--- src/rtl/teclado_4x4_lector.sv ---
// 4x4 matrix keypad reader: row scan, column synchronizer, press/release
// debounce, and a one-cycle valid pulse per accepted key.
module teclado_4x4_lector #(
  parameter int unsigned SCAN_DIV     = 50_000,
  parameter int unsigned DEBOUNCE_CNT = 16
) (
  input  logic       clock_50mhz,
  input  logic       reset_n,
  output logic [3:0] filas,
  input  logic [3:0] columnas,
  output logic [3:0] tecla,
  output logic       tecla_valida,
  output logic       tecla_presionada
);

  localparam int unsigned PRESC_W = (SCAN_DIV > 1) ? $clog2(SCAN_DIV) : 1;
  localparam int unsigned CNT_W   = $clog2(DEBOUNCE_CNT + 1);

  typedef enum logic [1:0] {
    ST_SCAN     = 2'd0,
    ST_DEBOUNCE = 2'd1,
    ST_HELD     = 2'd2
  } state_e;

  logic [3:0]         col_meta_q;
  logic [3:0]         col_s_q;
  logic [PRESC_W-1:0] presc_q;
  logic               tick;

  state_e             state_q, state_d;
  logic [3:0]         filas_q, filas_d;
  logic [3:0]         cand_q, cand_d;
  logic [CNT_W-1:0]   cnt_q, cnt_d;
  logic [CNT_W-1:0]   rel_q, rel_d;
  logic [3:0]         tecla_q, tecla_d;
  logic               valida_q, valida_d;
  logic               pres_q, pres_d;

  logic               col_hit;
  logic [1:0]         col_idx;
  logic [1:0]         row_idx;
  logic [3:0]         cand_now;
  logic [3:0]         filas_next;
  logic [CNT_W-1:0]   cnt_inc;
  logic [CNT_W-1:0]   rel_inc;

  // Two-flop synchronizer for the asynchronous column lines
  always_ff @(posedge clock_50mhz or negedge reset_n) begin
    if (!reset_n) begin
      col_meta_q <= 4'hF;
      col_s_q    <= 4'hF;
    end else begin
      col_meta_q <= columnas;
      col_s_q    <= col_meta_q;
    end
  end

  assign tick = (presc_q == PRESC_W'(SCAN_DIV - 1));

  // Scan prescaler: wraps every SCAN_DIV cycles, tick on the last count
  always_ff @(posedge clock_50mhz or negedge reset_n) begin
    if (!reset_n) begin
      presc_q <= '0;
    end else if (tick) begin
      presc_q <= '0;
    end else begin
      presc_q <= presc_q + PRESC_W'(1);
    end
  end

  // Lowest-index low column wins when several are pressed
  always_comb begin
    col_hit = 1'b0;
    col_idx = 2'd0;
    for (int c = 3; c >= 0; c--) begin
      if (!col_s_q[c]) begin
        col_hit = 1'b1;
        col_idx = 2'(c);
      end
    end
  end

  // Row index of the currently driven (low) row
  always_comb begin
    row_idx = 2'd0;
    unique case (filas_q)
      4'b1101: row_idx = 2'd1;
      4'b1011: row_idx = 2'd2;
      4'b0111: row_idx = 2'd3;
      default: row_idx = 2'd0;
    endcase
  end

  assign cand_now   = {row_idx, col_idx};
  assign filas_next = {filas_q[2:0], filas_q[3]};
  assign cnt_inc    = cnt_q + CNT_W'(1);
  assign rel_inc    = rel_q + CNT_W'(1);

  // Scan / debounce / held state register and datapath registers
  always_ff @(posedge clock_50mhz or negedge reset_n) begin
    if (!reset_n) begin
      state_q  <= ST_SCAN;
      filas_q  <= 4'b1110;
      cand_q   <= 4'd0;
      cnt_q    <= '0;
      rel_q    <= '0;
      tecla_q  <= 4'd0;
      valida_q <= 1'b0;
      pres_q   <= 1'b0;
    end else begin
      state_q  <= state_d;
      filas_q  <= filas_d;
      cand_q   <= cand_d;
      cnt_q    <= cnt_d;
      rel_q    <= rel_d;
      tecla_q  <= tecla_d;
      valida_q <= valida_d;
      pres_q   <= pres_d;
    end
  end

  // Next-state logic; every action is qualified by the scan tick
  always_comb begin
    state_d  = state_q;
    filas_d  = filas_q;
    cand_d   = cand_q;
    cnt_d    = cnt_q;
    rel_d    = rel_q;
    tecla_d  = tecla_q;
    valida_d = 1'b0;
    pres_d   = pres_q;

    if (tick) begin
      unique case (state_q)
        ST_SCAN: begin
          if (col_hit) begin
            cand_d  = cand_now;
            cnt_d   = CNT_W'(1);
            state_d = ST_DEBOUNCE;
          end else begin
            filas_d = filas_next;
          end
        end

        ST_DEBOUNCE: begin
          if (col_hit && (cand_now == cand_q)) begin
            cnt_d = cnt_inc;
            if (cnt_inc == CNT_W'(DEBOUNCE_CNT)) begin
              tecla_d  = cand_q;
              valida_d = 1'b1;
              pres_d   = 1'b1;
              rel_d    = '0;
              state_d  = ST_HELD;
            end
          end else begin
            cnt_d   = '0;
            filas_d = filas_next;
            state_d = ST_SCAN;
          end
        end

        ST_HELD: begin
          if (!col_hit) begin
            rel_d = rel_inc;
            if (rel_inc == CNT_W'(DEBOUNCE_CNT)) begin
              pres_d  = 1'b0;
              rel_d   = '0;
              cnt_d   = '0;
              filas_d = filas_next;
              state_d = ST_SCAN;
            end
          end else begin
            rel_d = '0;
          end
        end

        default: begin
          state_d = ST_SCAN;
          filas_d = 4'b1110;
        end
      endcase
    end
  end

  assign filas            = filas_q;
  assign tecla            = tecla_q;
  assign tecla_valida     = valida_q;
  assign tecla_presionada = pres_q;

endmodule

--- config.mk ---
export PLATFORM = ihp-sg13g2
export DESIGN_NAME = teclado_4x4_lector
export DESIGN_NICKNAME = d
export VERILOG_FILES = /design/src/rtl/teclado_4x4_lector.sv
export SDC_FILE = /design/constraint.sdc
export NUM_CORES = 1
export LEC_CHECK = 0
export ABC_CLOCK_PERIOD_IN_PS = 2000
export BUFFER_PORTS_ARGS = -buffer_cell sg13g2_buf_2
export CAP_MARGIN = 20
export CORE_MARGIN = 20
export CORE_UTILIZATION = 55
export DETAILED_ROUTE_END_ITERATION = 8
export HOLD_SLACK_MARGIN = 0.05
export PLACE_DENSITY = 0.76
export SLEW_MARGIN = 20
export SYNTH_ARGS = -nofsm -noshare
export SYNTH_HDL_FRONTEND = slang
export SYNTH_SLANG_ARGS = --single-unit
--- constraint.sdc ---
create_clock -name clock_50mhz -period 2 [get_ports clock_50mhz]
set_clock_uncertainty 0.1 [all_clocks]
set_input_delay 0.5 -clock clock_50mhz [delete_from_list [all_inputs] [get_ports clock_50mhz]]
set_output_delay 0.5 -clock clock_50mhz [all_outputs]
set_load 0.01 [all_outputs]
-- Word level (Yosys, flattened, before mapping)
Index checks and enable logic that the tools add are counted.
- register bits after elaboration: 50
- output and inout bits: 10
- bits of input ports: 6
- $add $sub $neg: 3
- equality and inequality tests: 17
- reductions and logical operators: 11
- mux-type cells: 40
- operators with widths (cell ; number):
    two-way mux 5 bit ; 8
    two-way mux 2 bit ; 9
    adder 16 x 1 -> 16 bit (second input constant) ; 1
    equality test 16 bit (second input constant) ; 1
    two-way mux 16 bit ; 1
    two-way mux 4 bit ; 4
    case mux 5 bit (3 select lines) ; 1
    AND reduction 5 bit ; 3
    inequality test 2 bit (second input constant) ; 7
    two-way mux 1 bit ; 12
    case mux 2 bit (3 select lines) ; 2
    case mux 4 bit (3 select lines) ; 1
    adder 5 x 1 -> 5 bit (second input constant) ; 2
    equality test 5 bit (second input constant) ; 2
    case mux 5 bit (2 select lines) ; 1
    equality test 4 bit (second input constant) ; 2
    AND reduction 4 bit ; 2
    AND reduction 6 bit ; 1
    equality test 4 x 3 -> 1 bit (second input constant) ; 1
    equality test 4 bit ; 1
    inequality test 3 bit (second input constant) ; 1
    AND reduction 3 bit ; 1
    nonzero test 3 bit ; 1
    equality test 2 x 1 -> 1 bit (second input constant) ; 1
    5 further kinds ; 5

-- Depth between registers and ports, before layout
Gate-level depths: netlist of the first run.
- word-level depth: 9
- depth in mapped cells: 8

-- Least setup slack after synthesis of the first run
Ideal clock, no wire load.
- path type: reg-to-reg
- start: register filas_q[0], in the netlist filas[0]
- end: register filas_q[0], in the netlist filas[0]
- stages on the path, launching flop included: 8
- data required time: 1.778 ns
- path slack: 0.531 ns
- data arrival time: 1.247 ns
- path through: dfrbpq_1 nor2b_1 and4_1 a21oi_1 a221oi_1 or3_1 buf_1 mux2_1
- word-level cells in the longest chain between the ends: 6
- ends and longest elaborated chain (element ; RTL line ; RTL):
    start, declared ; 31 ; logic [3:0] filas_q, filas_d;
    start signal, assigned ; 112 ; filas_q <= filas_d;
    equality test 4 x 3 -> 1 bit or equality test 4 bit (tied branches) ; 86 ; unique case (filas_q)
    case mux 2 bit (3 select lines) (*) ; 86 ;
    equality test 4 bit (*) ; 146 ; if (col_hit && (cand_now == cand_q)) begin
    logical AND 1 bit (*) ; 146 ;
    inequality test 2 bit (no source line) (*) ; n/a ;
    AND reduction 5 bit (no source line) (*) ; n/a ;
Every way passes the cells marked *; elsewhere a longest branch is shown, timed or not.
A chain may end at the register's enable or synchronous reset.

-- Worst setup path in the final report of the first run
- start: register filas_q[1], in the netlist filas[1]
- end: register cnt_q[1]
- word-level cells in the longest chain between the ends: 6
- ends and longest elaborated chain (element ; RTL line ; RTL):
    equality test 4 x 3 -> 1 bit or equality test 4 bit (tied branches) ; 86 ;
    case mux 2 bit (3 select lines) (*) ; 86 ;
    equality test 4 bit (*) ; 146 ;
    logical AND 1 bit (*) ; 146 ;
    two-way mux 5 bit (*) ; 146 ;
    case mux 5 bit (3 select lines) (*) ; 134 ; unique case (state_q)
    end signal, assigned ; 114 ; cnt_q <= cnt_d;
    end, declared ; 33 ; logic [CNT_W-1:0] cnt_q, cnt_d;
Marked as above.

==> results of run 1 <==
cell usage in the layout, fill, tap and decap left out, drive strengths merged:
cell type and instances:
xnor2 9, mux2 8, a21o 6, and3 1, nand2 24, and4 4
a221oi 2, o21ai 16, nor2 18, or3 1, or4 1, or2 2
dfrbpq 50, nand3 11, buf 40, xor2 7, a22oi 5, nand2b 3
nor3 7, inv 26, a21oi 15, nor4 7, nand4 6, and2 9
nor2b 10
metal layers:
metal	track usage	wire length [microns]
Metal4	0	113
Metal2	0.132	3210
Metal3	0.0853	2740
Metal5	0	0
layout make-up:
cell class,instances,area share
Clock inverter,6,0.00685
Inverter,20,0.0232
Clock buffer,9,0.0274
Multi-Input combinational cell,172,0.376
Timing Repair Buffer,31,0.0529
Sequential cell,50,0.514
cells by family (layout without fill, tap and decap cells):
group	after synthesis	in the layout
AOI/OAI and AO/OA	44	44
muxes	8	8
buffers and inverters	29	66
and+or+nand+nor	104	104
xor gates and xnor gates	16	16
DFF	50	50
sequential cells by signal, indices dropped and copies added, names as in the netlist, 2 cells and up:
name / count
cand_q: 4
rel_q: 5
cnt_q: 5
col_meta_q: 4
presc_q: 16
col_s_q: 4
tecla: 4
state_q: 2
filas: 4
worst paths after layout:
check	slack, ns	to
setup / recovery	0.30	cnt_q[1]
max in group asynchronous	0.90	presc_q[0]
hold reg to reg	0.1	col_s_q[0]
setup reg to reg	0.30	cnt_q[1]
hold / removal	0.1	col_s_q[0]
min in group asynchronous	0.36	tecla[0]
critical path, stage by stage, from the launching register on:
cell and delay (ns):
dfrbpq_1 0.27, nor2b_1 0.17, nor2b_1 0.13, a22oi_1 0.09, a221oi_1 0.35, buf_1 0.23, nand4_1 0.16, o21ai_1 0.07
power by group:
part           internal [W]  switching, W  total [W]
Clock              0.000175      0.000209   0.000384
Combinational    0.00000698     0.0000162  0.0000232
Sequential          0.00134    0.00000364    0.00135
Total               0.00152      0.000229    0.00175
stage by stage:
stage / std cells / instance area (sq um) / power, W / util / hold WS [ns]
2_1_floorplan: 251 / 4450 / 0.00137 / - / 0.0836
3_3_place_gp: 273 / 4610 / 0.00139 / 0.590 / 0.0845
3_5_place_dp: 273 / 4610 / 0.00139 / 0.590 / 0.0842
4_1_cts: 288 / 4770 / 0.00177 / 0.611 / 0.0972
5_1_grt: 288 / 4770 / 0.00181 / 0.611 / 0.0992
6_report: 288 / 4770 / 0.00175 / 0.611 / 0.0962
==> metrics.txt, run 1 <==
clk sinks 50; DIE HEIGHT 130 microns; vias in the first global route 1850; Worst Setup SP filas[1]; compound-cell area share of the yosys netlist 0.0991; mux cell area share after synthesis 0.0326; Synth Register Bits 50; DP HPWL 4460 microns; FF-to-FF path depth 7; count leader, synth dfrbpq_1; max-fanout violation count 0; mapped cell area 4450 sq um; IO Pins 16; CP Launch Type register; area leader, netlist dfrbpq_1; multi-input logic area 1790 sq um; category of the most critical setup path register to register; XOR/XNOR share of the synthesized area 0.0522; largest family of logic cells by synthesized area simple AND/OR/NAND/NOR gates; Cells on Worst Hold Path 0; crit path max fanout 8; CTS Hold Bufs 0; Distinct cells, synth 32; initial antenna violation count 0; Antenna Violating Nets Remaining 0; pre-CTS setup slack 0.306 ns; GP Congestion 0.481; Final setup viols 0; vias per inst 6.20; Critical Path End Type register; Starting Density 0.570; final period utilization 0.852; total gr overflow 0; Iteration-0 DRC Markers 79; Worst-path clk slew 0.05 ns; synth warn 1; sequential-to-total area share from yosys stat 0.551; final worst slack 0.297 ns; worst hold-check path type register to register; Clock Latency Late Sink 0.23 ns; clock period minus worst slack 1.70 ns; cells after synthesis 251; Max Slew Vio Count 0; synth cell count leaders dfrbpq_1 (50), nand2_1 (23), inv_1 (19); share of layout cells above drive strength 1 0.108; Routed WL 6060 microns; # Post-CTS Setup Buffers 0; DR pass1 iterations 4; Residual DRC 0; CTS buffer count 9; PostCTS Resize Cnt 0; largest net degree at the start of global routing 9; die area 16900 sq um; Filler cells 421; Layout area overhead 7.26%; FF-to-FF Start filas[1]; Max Cap Viol 0; Worst VDD drop 7.92 mV; drt wl/cell 21.0 microns; Slew HR 0.849; hold path start col_meta_q[0]; first-pass GRT wire length 10200 microns; GRT Overall Usage 0.0528; Setup TNS 0 ns; area share of and/or/nand/nor cells after synthesis 0.220; final net count 290; Hold Vio Cnt, Final 0; port bufs 15; status finished, final reports clean; RSZ-0062 raised after global routing no; # Taps 0; top cell type's share of synthesized area 0.551; Max Clock Freq 587 MHz; leakage 208 nW; Worst Tran Pin Value 0.378 ns; Area contributors post-synth dfrbpq_1 (55%), nand2_1 (3.8%), mux2_1 (3.3%); Max clock buf depth 2; Worst EP required 2.00 ns; Mapped Nets 257; Avg Cell Area, Syn 17.7 sq um; vias 1787; Primary FF master, synth dfrbpq_1; pwr/cell area 367 nW/um^2; root buffer cell buf_4; Worst EP arrival 1.70 ns; Die X 130 microns; H-tree levels 3; CTS tree built; Cell Rows 23; ANT cells 0; Core Region 7800 sq um; Reg area 2450 sq um
Note: power is estimated with default switching activity, not from simulation.
==> run 2, diff against run 1 <==
- ABC_CLOCK_PERIOD_IN_PS: 2000 -> 2100
- clock period: 2 -> 2.1 ns (I/O delays scaled with it)
==> run 2 against run 1 <==
Compared with the run above: combinational power shrank 6%; via count decreased by 0.17%; cell count shrank 0.35%; count of clock-buffer cells in the layout is the same; setup slack improved by 0.10 ns; non-clock buffer count fell by 1; power down 4.4%; global-route usage unchanged; final area fell by 0.15%; wire length increased by 1.7%; clock power down 3%; critical endpoint unchanged.
==> metrics.txt, run 2 (same netlist as run 1, synthesis figures left out) <==
max-fanout violation count 0 (unchanged); H-tree levels 3 (unchanged); Max Clock Freq 587 MHz (about the same); Worst path slowest cell a221oi_1; share of layout cells above drive strength 1 0.108 (+0.000375); Layout area overhead 7.10%; GP Congestion 0.481 (about the same); GRT Overall Usage 0.0528 (unchanged); vias in the first global route 1783 (-3.6%); WP buf/inv 2 (+1); status finished, final reports clean; Max Slew Vio Count 0 (unchanged); die area 16900 sq um (unchanged); Worst EP arrival 1.70 ns (about the same); PostCTS Resize Cnt 0 (unchanged); port bufs 15 (unchanged); DIE HEIGHT 130 microns (unchanged); IO Pins 16 (unchanged); most frequent cells in the layout dfrbpq_1 (50), inv_1 (25), nand2_1 (23); Worst-path clk slew 0.05 ns (about the same); root buffer cell buf_4; Residual DRC 0 (unchanged); biggest regs presc_q: 16 flops, cnt_q: 5 flops, rel_q: 5 flops; clk sinks 50 (unchanged); pwr/cell area 352 nW/um^2 (-4.3%); most used cell, CP buf_1; Hold Vio Cnt, Final 0 (unchanged); Final setup viols 0 (unchanged); Filler cells 413 (-1.9%); largest net degree at the start of global routing 9 (unchanged); final net count 289 (-0.34%); Core Region 7800 sq um (unchanged); # Taps 0 (unchanged); initial antenna violation count 0 (unchanged); CTS buffer count 9 (unchanged); leakage 209 nW (+0.33%); RSZ-0062 raised after global routing no; CTS tree built; CTS Hold Bufs 0 (unchanged); total gr overflow 0 (unchanged); Antenna Violating Nets Remaining 0 (unchanged); drt wl/cell 21.5 microns (+2.1%); Largest Register presc_q; most common cell after layout, fill and taps aside dfrbpq_1; CP Cell Sequence buf_1 -> nor2b_1 -> and4_1 -> a21oi_1 -> a221oi_1 -> buf_1 -> nand4_1 -> o21ai_1; Max Cap Viol 0 (unchanged); Worst path max stage delay 0.35 ns (about the same); Critical Path End Type register; crit path max fanout 8 (unchanged); Die X 130 microns (unchanged); Starting Density 0.570 (unchanged); final period utilization 0.811 (-0.0406); vias 1784 (-0.17%); clock period minus worst slack 1.70 ns (-0.000102 ns); number of flip-flops under the largest register name 16 (unchanged); # Post-CTS Setup Buffers 0 (unchanged); Slew HR 0.851 (+0.00157); DP HPWL 4510 microns (+1.0%); Worst VDD drop 3.62 mV (-54%); Placed Cells 272 (-0.37%); Setup TNS 0 ns (unchanged); CP Launch Type register; Clock Latency Late Sink 0.23 ns (about the same); final cell count without fillers 287 (-0.35%); Routed WL 6170 microns (+1.7%); worst hold-check path type register to register; Cell Rows 23 (unchanged); category of the most critical setup path register to register; Worst Tran Pin Value 0.374 ns (-0.00393 ns); vias per inst 6.22 (+0.18%); delay-heaviest family, CP compound AO/OA/AOI/OAI gates; Max clock buf depth 2 (unchanged); ANT cells 0 (unchanged); Iteration-0 DRC Markers 113 (+43%); first-pass GRT wire length 10400 microns (+1.7%); Worst EP required 2.10 ns (+0.10 ns); DR pass1 iterations 4 (unchanged)
run 2: changes by cell type in the layout (fill, tap and decap cells not counted):
cell,previous run,this run
buf_1,16,15
run 2: power breakdown:
| part | internal, W | switching [W] | total (W) |
|---|---|---|---|
| Sequential | 0.00128 | 0.00000350 | 0.00128 |
| Clock | 0.000167 | 0.000206 | 0.000372 |
| Combinational | 0.00000639 | 0.0000153 | 0.0000217 |
run 2: worst register-to-register path, stage by stage, from the launching register on:
cell	delay [ns]
dfrbpq_1	0.22
buf_1	0.13
nor2b_1	0.12
and4_1	0.18
a21oi_1	0.04
a221oi_1	0.35
buf_1	0.24
nand4_1	0.14
o21ai_1	0.06
run 2: routing by layer:
metal / wire length (microns) / GRT usage
Metal2: 3340 / 0.136
Metal3: 2700 / 0.0825
Metal4: 133 / 0
Metal5: 0 / 0
run 2: area by class of cell:
class / count / area (sq um) / share of cell area
Sequential cell: 50 / 2450 / 0.514
Multi-Input combinational cell: 172 / 1790 / 0.377
Timing Repair Buffer: 30 / 245 / 0.0514
Clock buffer: 9 / 131 / 0.0274
Inverter: 20 / 111 / 0.0232
Clock inverter: 6 / 32.7 / 0.00686
run 2: metrics by stage:
step,power [W],utilization,area (sq um),hold WS (ns),setup slack (ns)
after floorplan,0.00130,-,4450,0.0836,0.631
after global placement,0.00132,0.589,4600,0.0846,0.481
after detailed placement,0.00132,0.589,4600,0.0845,0.436
after CTS,0.00168,0.610,4760,0.0972,0.407
after global routing,0.00172,0.610,4760,0.0982,0.286
final,0.00167,0.610,4760,0.0965,0.397
run 2: worst paths after layout:
path / end / slack (ns) / startpoint / cells after the start
setup / recovery: cnt_q[1] / 0.40 / filas[2] / 8
hold / removal: col_s_q[2] / 0.1 / col_meta_q[2] / 0
hold reg to reg: col_s_q[2] / 0.1 / col_meta_q[2] / 0
setup reg to reg: cnt_q[1] / 0.40 / filas[2] / 8
min in group asynchronous: tecla[1] / 0.43 / reset_n / 1
max in group asynchronous: presc_q[9] / 0.98 / reset_n / 3
==> run 3, diff against run 2 <==
- ABC_CLOCK_PERIOD_IN_PS: 2100 -> 1550
- CORE_UTILIZATION: 55 -> 53
- PLACE_DENSITY: 0.76 -> 0.77
- clock period: 2.1 -> 1.55 ns (I/O delays scaled with it)
==> run 3 against run 2 <==
Compared with the run above: hold slack worse by 0.00084 ns; cell count is 4.2% higher; count of clock-buffer cells in the layout stayed put; largest cell class unchanged; clock power is 35% higher; via count is 3.2% higher; flip-flop and latch count stayed put; combinational power is 55% higher; final area is 3.0% higher; fmax is 17% higher; sequential share of layout area is 1.4 points lower.
==> metrics.txt, run 3 (same netlist as run 1, synthesis figures left out) <==
status finished, final reports clean; Starting Density 0.561 (-0.00900); grt Metal4 use 0 (unchanged); CTS tree built; Clock Latency Late Sink 0.23 ns (about the same); final worst slack 0.0913 ns (-0.305 ns); # Taps 0 (unchanged); Filler cells 412 (-0.24%); Final setup viols 0 (unchanged); GP Congestion 0.483 (+0.31%); PostCTS Resize Cnt 0 (unchanged); first-pass GRT wire length 10700 microns (+3.1%); grt peak-use layer Metal2; Worst Tran Pin Value 0.219 ns (-0.155 ns); GR Util Metal3 0.0840 (+0.00158); port bufs 15 (unchanged); Slew HR 0.913 (+0.0620); vias 1841 (+3.2%); Iteration-0 DRC Markers 109 (-3.5%); vias in the first global route 1868 (+4.8%); Residual DRC 0 (unchanged); Max Slew Vio Count 0 (unchanged); ANT cells 0 (unchanged); final period utilization 0.941 (+0.130); Max Cap Viol 0 (unchanged); vias per inst 6.16 (-0.95%); Max clock buf depth 2 (unchanged); Cell Rows 23 (unchanged); biggest regs presc_q: 16 flops, cnt_q: 5 flops, rel_q: 5 flops; H-tree levels 3 (unchanged); # Post-CTS Setup Buffers 0 (unchanged); die area 17300 sq um (+2.6%); clock period minus worst slack 1.46 ns (-0.245 ns); Routed WL 6460 microns (+4.8%); worst hold-check path type register to register; most frequent cells in the layout dfrbpq_1 (47), inv_1 (25), nand2_1 (23); DR pass1 iterations 4 (unchanged); leakage 211 nW (+1.2%); max-fanout violation count 0 (unchanged); pre-CTS setup slack 0.0799 ns (-0.356 ns); largest net degree at the start of global routing 9 (unchanged); delay-heaviest family, CP simple AND/OR/NAND/NOR gates; GR Util Metal2 0.142 (+0.00619); Worst-path clk slew 0.05 ns (about the same); Worst path max stage delay 0.24 ns (-0.11 ns); share of layout cells above drive strength 1 0.144 (+0.0358); total gr overflow 0 (unchanged); number of flip-flops under the largest register name 16 (unchanged); CP Launch Type register; Core Region 7930 sq um (+1.6%); CTS buffer count 9 (unchanged); CTS Hold Bufs 0 (unchanged); pwr/cell area 463 nW/um^2 (+32%); Die X 132 microns (+1.3%); WP buf/inv 2 (unchanged); post-route total power 0.00227 W (+36%); Layout area overhead 10.3%; final net count 301 (+4.2%); Worst EP required 1.57 ns (-0.53 ns); CP Cell Sequence buf_1 -> o21ai_1 -> nand3_1 -> a22oi_1 -> a221oi_1 -> buf_2 -> or3_1 -> mux2_1; Worst EP arrival 1.47 ns (-0.23 ns); Worst path slowest cell dfrbpq_1; GRT Overall Usage 0.0547 (+0.00184); drt wl/cell 21.6 microns (+0.55%); most common cell after layout, fill and taps aside dfrbpq_1; clk sinks 50 (unchanged); Worst VDD drop 3.21 mV (-12%); initial antenna violation count 0 (unchanged); Critical Path End Type register; root buffer cell buf_4; Antenna Violating Nets Remaining 0 (unchanged); DP HPWL 4770 microns (+5.9%); category of the most critical setup path register to register; Max Clock Freq 686 MHz (+17%); DIE HEIGHT 132 microns (+1.3%); crit path max fanout 7 (-1); Hold Vio Cnt, Final 0 (unchanged); Largest Register presc_q; IO Pins 16 (unchanged)
-- run 3: changes by cell type in the layout (fill, tap and decap cells not counted) --
cell      before  now
buf_1         15   22
buf_2         15   18
dfrbpq_1      50   47
dfrbpq_2       0    3
nor2b_1       10    7
nor2b_2        0    3
buf_4          9   10
buf_8          0    1
nor4_1         4    3
nor4_2         3    4
-- run 3: area by class of cell --
cell class              instances  area (sq um)  area share
clock inverters                 6          32.7     0.00666
clock buffers                   9           131      0.0266
flip-flops and latches         50          2450       0.500
inverters                      20           111      0.0226
multi-input cells             172          1820       0.370
repair buffers                 42           361      0.0736
-- run 3: final timing paths --
check / from / to / slack (ns) / cells past startpoint
max in group asynchronous: reset_n / presc_q[13] / 0.72 / 3
max reg2reg: filas[2] / filas[0] / 0.09 / 8
max: filas[2] / filas[0] / 0.09 / 8
min in group asynchronous: reset_n / col_s_q[0] / 0.29 / 1
min reg2reg: col_meta_q[0] / col_s_q[0] / 0.1 / 0
min: col_meta_q[0] / col_s_q[0] / 0.1 / 0
-- run 3: per-stage QoR --
stage               cell area [sq um]  instances  hold slack (ns)  TNS [ns]  utilization
global route                     4910        299            0.103  -0.00101        0.619
floorplan                        4450        251           0.0836         0            -
detailed placement               4710        284           0.0845         0        0.594
global placement                 4710        284           0.0853         0        0.594
CTS                              4870        299           0.0970         0        0.614
finish                           4910        299           0.0957         0        0.619
-- run 3: worst register-to-register path, stage delays in order (launching register included) --
cell and delay, ns:
dfrbpq_1 0.24, buf_1 0.12, o21ai_1 0.09, nand3_1 0.11, a22oi_1 0.09, a221oi_1 0.09
buf_2 0.12, or3_1 0.21, mux2_1 0.18
-- run 3: where the power goes --
part           switching [W]  internal, W
clock network       0.000278     0.000225
logic              0.0000216    0.0000120
registers         0.00000485      0.00173
total               0.000305      0.00197
-- run 3: layer usage --
layer / share of wire / up-vias / wire [microns]
Metal5: 0.0040 / - / 26
Metal4: 0.027 / 2 / 172
Metal3: 0.44 / 37 / 2860
Metal2: 0.53 / 811 / 3400
Metal1: - / 991 / -
